==> src/rtl/stack_if.sv <==
// Push/pop request and status bundle for the LIFO stack.
// The master drives requests and data; the slave (the stack) returns data and status.
interface stack_if #(
  parameter int WIDTH_DATA = 32,
  parameter int DEPTH      = 16
);
  localparam int CNT_W = $clog2(DEPTH + 1);

  logic                  push;
  logic                  pop;
  logic [WIDTH_DATA-1:0] data_in;
  logic [WIDTH_DATA-1:0] data_out;
  logic                  full;
  logic                  empty;
  logic [CNT_W-1:0]      count;
  logic                  overflow;
  logic                  underflow;

  modport master (
    output push, pop, data_in,
    input  data_out, full, empty, count, overflow, underflow
  );

  modport slave (
    input  push, pop, data_in,
    output data_out, full, empty, count, overflow, underflow
  );
endinterface

==> src/rtl/stack.sv <==
// Synchronous LIFO stack with a registered read port, occupancy count and
// single-cycle overflow/underflow pulses.
module stack #(
  parameter int WIDTH_DATA = 32,
  parameter int DEPTH      = 16
) (
  input  logic    clk,
  input  logic    reset,
  stack_if.slave  s
);
  localparam int CNT_W = $clog2(DEPTH + 1);
  localparam int AW    = $clog2(DEPTH);
  localparam logic [CNT_W-1:0] DEPTH_C = CNT_W'(DEPTH);

  logic [WIDTH_DATA-1:0] mem [DEPTH];

  logic [CNT_W-1:0]      count_p1;
  logic [WIDTH_DATA-1:0] dout_p1;
  logic                  ovf_p1;
  logic                  udf_p1;

  logic          is_full;
  logic          is_empty;
  logic [AW-1:0] top_idx;
  logic [AW-1:0] nxt_idx;
  logic [AW-1:0] wr_idx;
  logic          wr_en;
  logic          rd_en;
  logic          inc;
  logic          dec;

  assign is_full  = (count_p1 == DEPTH_C);
  assign is_empty = (count_p1 == '0);

  // Index truncation is safe: top_idx is only used when not empty and
  // nxt_idx only when not full, so both stay below DEPTH.
  assign top_idx = AW'(count_p1 - CNT_W'(1));
  assign nxt_idx = AW'(count_p1);

  // A simultaneous push/pop on a non-empty stack replaces the top word in place;
  // on an empty stack the pop is dropped and the push lands at the bottom.
  assign rd_en  = s.pop && !is_empty;
  assign wr_en  = s.push && (s.pop || !is_full);
  assign wr_idx = rd_en ? top_idx : nxt_idx;
  assign inc    = s.push && !is_full && (!s.pop || is_empty);
  assign dec    = s.pop && !s.push && !is_empty;

  // Storage is never cleared; only the count defines which entries are live.
  always_ff @(posedge clk) begin
    if (reset && wr_en) begin
      mem[wr_idx] <= s.data_in;
    end
  end

  // Edge p0 -> p1: count, read data and error pulses.
  always_ff @(posedge clk) begin
    if (!reset) begin
      count_p1 <= '0;
      dout_p1  <= '0;
      ovf_p1   <= 1'b0;
      udf_p1   <= 1'b0;
    end else begin
      ovf_p1 <= s.push && !s.pop && is_full;
      udf_p1 <= s.pop && is_empty;
      if (rd_en) begin
        dout_p1 <= mem[top_idx];
      end
      if (inc) begin
        count_p1 <= count_p1 + CNT_W'(1);
      end else if (dec) begin
        count_p1 <= count_p1 - CNT_W'(1);
      end
    end
  end

  assign s.data_out  = dout_p1;
  assign s.count     = count_p1;
  assign s.full      = is_full;
  assign s.empty     = is_empty;
  assign s.overflow  = ovf_p1;
  assign s.underflow = udf_p1;
endmodule

==> src/flat_wrapper.sv <==
// flat-port wrapper written by rule: the top's interface ports become plain ports
module stack_flat 
#(
  parameter int WIDTH_DATA = 32,
  parameter int DEPTH      = 16
)
  (clk, reset, s_push, s_pop, s_data_in, s_data_out, s_full, s_empty, s_count, s_overflow, s_underflow);
  stack_if #(.WIDTH_DATA(WIDTH_DATA), .DEPTH(DEPTH)) s_i ();
  input  logic clk;
  input  logic reset;
  input wire logic [$bits(s_i.push)-1:0] s_push;
  input wire logic [$bits(s_i.pop)-1:0] s_pop;
  input wire logic [$bits(s_i.data_in)-1:0] s_data_in;
  output wire logic [$bits(s_i.data_out)-1:0] s_data_out;
  output wire logic [$bits(s_i.full)-1:0] s_full;
  output wire logic [$bits(s_i.empty)-1:0] s_empty;
  output wire logic [$bits(s_i.count)-1:0] s_count;
  output wire logic [$bits(s_i.overflow)-1:0] s_overflow;
  output wire logic [$bits(s_i.underflow)-1:0] s_underflow;
  assign s_i.push = s_push;
  assign s_i.pop = s_pop;
  assign s_i.data_in = s_data_in;
  assign s_data_out = s_i.data_out;
  assign s_full = s_i.full;
  assign s_empty = s_i.empty;
  assign s_count = s_i.count;
  assign s_overflow = s_i.overflow;
  assign s_underflow = s_i.underflow;
  stack #(.WIDTH_DATA(WIDTH_DATA), .DEPTH(DEPTH)) u_core (.clk(clk), .reset(reset), .s(s_i));
endmodule
==> config.mk <==
export PLATFORM = asap7
export DESIGN_NAME = stack_flat
export DESIGN_NICKNAME = d
export VERILOG_FILES = /design/src/rtl/stack_if.sv /design/src/rtl/stack.sv /design/src/flat_wrapper.sv
export SDC_FILE = /design/constraint.sdc
export NUM_CORES = 1
export LEC_CHECK = 0
export CAP_MARGIN = 0
export CORE_AREA = 2 2 32.8 23.8
export CORNER = BC
export CTS_CLUSTER_DIAMETER = 15
export DETAILED_ROUTE_END_ITERATION = 10
export DIE_AREA = 0 0 34.8 25.8
export DONT_BUFFER_PORTS = 1
export PLACE_DENSITY = 0.74
export SLEW_MARGIN = 20
export SYNTH_ARGS = -nofsm -noshare
export SYNTH_HDL_FRONTEND = slang
export SYNTH_SLANG_ARGS = --single-unit
export TNS_END_PERCENT = 10
==> constraint.sdc <==
# times in ps, capacitances in fF
create_clock -name clk -period 379 [get_ports clk]
set_input_delay 75.8 -clock clk [delete_from_list [all_inputs] [get_ports clk]]
set_output_delay 75.8 -clock clk [all_outputs]
set_load 10 [all_outputs]
**After elaboration in Yosys (flattened, before gate mapping)**

Memories as Yosys holds them, arrays and structs flattened. A register that Yosys moved wholly into a read port is not among the register bits.
Index checks and enable logic that the tools add are counted.

- Add/sub/neg operators: 2
- Equality and inequality tests: 1
- Muxes and demuxes: 5
- Reductions and logical operators: 19

Operators by type and width:

| operator | count |
|---|---|
| logical AND 1 bit | 10 |
| 2-to-1 mux 5 bit | 2 |
| adder 5 x 1 -> 5 bit, second input constant | 1 |
| == test 5 bit, second input constant | 1 |
| logical NOT 1 bit | 5 |
| logical NOT 5 bit | 1 |
| subtractor 5 x 1 -> 5 bit, second input constant | 1 |
| 2-to-1 mux 4 bit | 1 |
| logical OR 1 bit | 2 |
| 2-to-1 mux 1 bit | 2 |
| nonzero test 2 bit | 1 |

- Flip-flop bits (word level): 7
- RAM bits: 512
- Bits of input ports: 36
- Logic and storage cells: 31
- Memories: 1

Memories:

| memory | words | width | rd ports | clocked after Yosys merged registers in | wr ports | RTL line | RTL |
|---|---|---|---|---|---|---|---|
| u_core.mem | 16 | 32 | 1 | 1 | 1 | stack.sv:15 | `logic [WIDTH_DATA-1:0] mem [DEPTH];` |

**Longest topological paths before layout**

- Word-level depth: 7
- Mapped depth: 9
- Mapped depth without buffers: 5

**Worst setup path before layout**

No wires, ideal clock.

- Kind: input to register
- From: input s_pop
- To: memory u_core.mem[11][23]
- Setup time: 15.1 ps
- Arrival: 243.7 ps
- Required time: 363.9 ps
- Setup slack: 120.2 ps
- Cell stages on the path: 8
- Path buffers: 3
- Cell sequence: BUFx3 -> AND3x1 -> XNOR2x2 -> OR4x1 -> BUFx3 -> BUFx4f -> NAND2x1 -> OA21x2

- Longest elaborated chain between the ends: 5
- Elaborated cells between the ends (all ways): 7
- Those cells by class: 3 x mux; 4 x reduce/logical

RTL lines:

| what | RTL line | RTL |
|---|---|---|
| from (decl) | flat_wrapper.sv:12 | `input wire logic [$bits(s_i.pop)-1:0] s_pop;` |
| logical OR 1 bit | stack.sv:43 | `assign wr_en = s.push && (s.pop \|\| !is_full);` |
| logical AND 1 bit | stack.sv:43 |  |
| logical AND 1 bit | stack.sv:50 | `if (reset && wr_en) begin` |
| 2-to-1 mux 1 bit | stack.sv:50 |  |
| 2-to-1 mux 1 bit (implied by the code) | stack.sv:51 | `mem[wr_idx] <= s.data_in;` |
| to (decl) | stack.sv:15 |  |

Several ways; a longest one is shown, not always the timed one.

**Final worst setup path**

- From: register u_core.count_p1[1], in the netlist u_core.s.count[1]
- To: output s_count[1]

RTL lines:

| what | RTL line | RTL |
|---|---|---|
| from (decl) | stack.sv:17 | `logic [CNT_W-1:0] count_p1;` |
| from (signal assigned) | stack.sv:69 | `count_p1 <= count_p1 + CNT_W'(1);` |
| from (signal assigned) | stack.sv:71 | `count_p1 <= count_p1 - CNT_W'(1);` |
| to (decl) | flat_wrapper.sv:17 | `output wire logic [$bits(s_i.count)-1:0] s_count;` |

No word-level cell between the ends.

==> flow_summary.ini <==
[outcome]
status = finished clean

[finish]
antenna-diode-count = 0
synthToLayoutAreaGrowth_pct = 2.08
fin_util_pct = 55.6
final_nets = 2548
drive_gt1_share_pct = 29.6

[yosys]
syn_area_per_cell_um2 = 0.138
syn_nets = 2666
synth_most_common_cell = DFFHQNx1
synth.distinct_cells = 39
ys_seq_elements = 551
ys.flop_type = DFFHQNx1
synth-async-reset-ratio_pct = 0
seq_area_frac_synth_pct = 44.4
synth_top_area_share_pct = 44.4
syn_area_um2 = 362
synth_common_cells = 551 x DFFHQNx1, 380 x AO21x1, 318 x NAND2x1, 315 x OA21x2, 192 x BUFx2
synthCells = 2630
synth_area_leaders = DFFHQNx1 44%, AO21x1 9.2%, OA21x2 8.9%
synth_largest_area_cell = DFFHQNx1
yosysWarningCount = 1

[timing]
period_minus_slack_ps = 358
timing.final.crit_share_pct = 94.5
final-hold-violation-count = 0
tns_ps = 0
drv_slew = 0
holdWs_ps = 2.07
worst_slew_margin_rel_pct = 40.4
rsz0062_at_grt = no
max_freq_mhz = 2790
fin_skew_ps = 11.9
tightest_slew_ps = 191
finalSetupViolCount = 0

[setup_path]
cpMaxStageDelayCell = DFFHQNx3
crit_path_max_fanout = 44
crit_path_start_kind = flip-flop
path_cells = INVx5, BUFx6f
critPathKind = flip-flop to output pin
cp.required_ps = 303
startpoint = u_core.s.count[1]
critical_path.reg2reg.startpoint = u_core.s.count[1]
rr_worst_depth = 6
rrSetupSlack_ps = 48
endpoint_kind = output pin
critPathCapture = s_count[1]
cp.arrival_ps = 283
critical-path-max-stage-delay_ps = 73
r2r-end = u_core.s.data_out[8]

[placement]
place.gp.congestion = 0.583
dp_hpwl_um = 5470
port-buffer-count = 0

[cts]
clock_latency_ps = 80
clockRootBuffer = BUFx8
cts_max_level = 1
clk_path_buf_depth = 3
cts_tree = done
cts.clk_slew.worst_paths_ps = 16
numClockSinks = 551
cts_buffers = 27

[die]
dieHeight_um = 25.8
start_util_pct = 54.5
die_w_um = 34.8
pin_count = 77
core_um2 = 664
fp-row-count = 80
dieArea_um2 = 898

[routing]
drt_first_iter_violations = 679
vias_per_cell = 9.12
firstDrtPassIters = 4
drt-total-wl_um = 9120
drc = 0
wl_per_cell_um = 3.34
drt.antenna.violating_nets = 0
vias = 24935

[pwr]
peakVddDrop_mv = 14.5
pwr_density_cell_nw_per_um2 = 28100
leakage_nw = 235

[grt]
grt-ovfl-total = 0
grt_max_degree = 78
grt_pass1_vias = 21371
grtUsageTotal_pct = 11.6
grt_first_pass_wirelength_um = 13100

[run]
maxCapViolations = 0

[hold_path]
hp-class = primary input to flip-flop
worstHoldPathCells = 1
-- metrics by stage --
| step | power (mW) | cell area (um^2) | setup WS [ps] | std cells |
|---|---|---|---|---|
| after floorplan | 8.22 | 362 | 120 | 2630 |
| after global placement | 8.69 | 354 | 47.8 | 2638 |
| after detailed placement | 8.73 | 354 | 49.5 | 2638 |
| after CTS | 10.3 | 369 | 4.33 | 2729 |
| after global routing | 10.6 | 369 | 14.2 | 2734 |
| final | 10.4 | 369 | 20.7 | 2734 |
-- cell families after synthesis --
group / share of synthesized area (%)
xor gates and xnor gates: 0.310
and+or+nand+nor: 17.1
buffers and inverters: 7.40
DFF: 44.4
AOI/OAI and AO/OA: 30.8
-- registers in the layout, summed over array words and instances (netlist names) --
signal              cells
u_core.s.underflow      1
u_core.s.count          5
u_core.s.overflow       1
u_core.s.data_out      32
u_core.mem            512
-- worst max-delay path, delay by kind of cell (launching register included) --
kind | cells | cell delay (ps)
DFF | 1 | 73
buffers and inverters | 2 | 64
-- final cells by class --
type	instances	area, um^2
Fill cell	3109	295
Tap cell	201	5.86
Timing Repair Buffer	110	10.2
Multi-Input combinational cell	1684	174
Sequential cell	551	161
Clock buffer	39	10.6
Inverter	138	6.12
Clock inverter	11	1.33
-- worst min path at each step --
stage	from	endpoint	slack, ps
floorplan	u_core.mem[2][14]	u_core.mem[2][14]	34
CTS	s_data_in[30]	u_core.mem[12][30]	0.1
finish	s_data_in[25]	u_core.mem[10][25]	2
global placement	u_core.mem[2][31]	u_core.mem[2][31]	35
global route	s_data_in[30]	u_core.mem[10][30]	0.1
detailed placement	u_core.mem[2][31]	u_core.mem[2][31]	35
-- repair_timing --
item	in CTS	in global routing
setup endpoints to repair	0	1
hold endpoints to repair	116	5
gates resized for setup	0	2
hold buffers	41	4
setup buffers	0	1
-- per-layer routing --
metal | part of all wire (%) | up-vias | GRT usage, % | wire length (um)
M1 | - | 8840 | - | -
M2 | 37 | 13761 | 28.7 | 3340
M3 | 43 | 2128 | 21.0 | 3930
M4 | 18 | 194 | 5.17 | 1610
M5 | 2.3 | 12 | 1.64 | 212
M6 | 0.32 | 0 | 0.292 | 29
M7 | 0 | - | 0 | 0
-- report_power, final --
| group | internal (mW) | total [mW] | leakage (nW) | switching [mW] |
|---|---|---|---|---|
| registers | 3.65 | 4.18 | 76.8 | 0.524 |
| clock network | 0.814 | 1.61 | 11.4 | 0.798 |
| logic | 2.16 | 4.59 | 147 | 2.43 |
-- cells in the final DEF (no fill, tap or decap), types with 8 or more instances in the layout --
master | Yosys | final
NAND2x1 | 318 | 318
BUFx3 | 51 | 44
OAI21x1 | 21 | 21
INVx1 | 137 | 135
AND2x2 | 111 | 111
OA31x2 | 32 | 32
BUFx2 | 192 | 48
OA21x2 | 315 | 315
AO32x1 | 31 | 31
AO22x1 | 9 | 9
AOI221x1 | 16 | 16
AO21x1 | 380 | 378
OA222x2 | 32 | 32
OR3x1 | 17 | 17
AND3x1 | 106 | 106
DFFHQNx1 | 551 | 550
NOR2x1 | 132 | 132
AOI211x1 | 48 | 48
OA22x2 | 41 | 41
AO222x2 | 30 | 30
BUFx6f | 6 | 21
BUFx16f | 0 | 24
AOI22x1 | 8 | 8
Note: power is estimated with default switching activity, not from simulation.
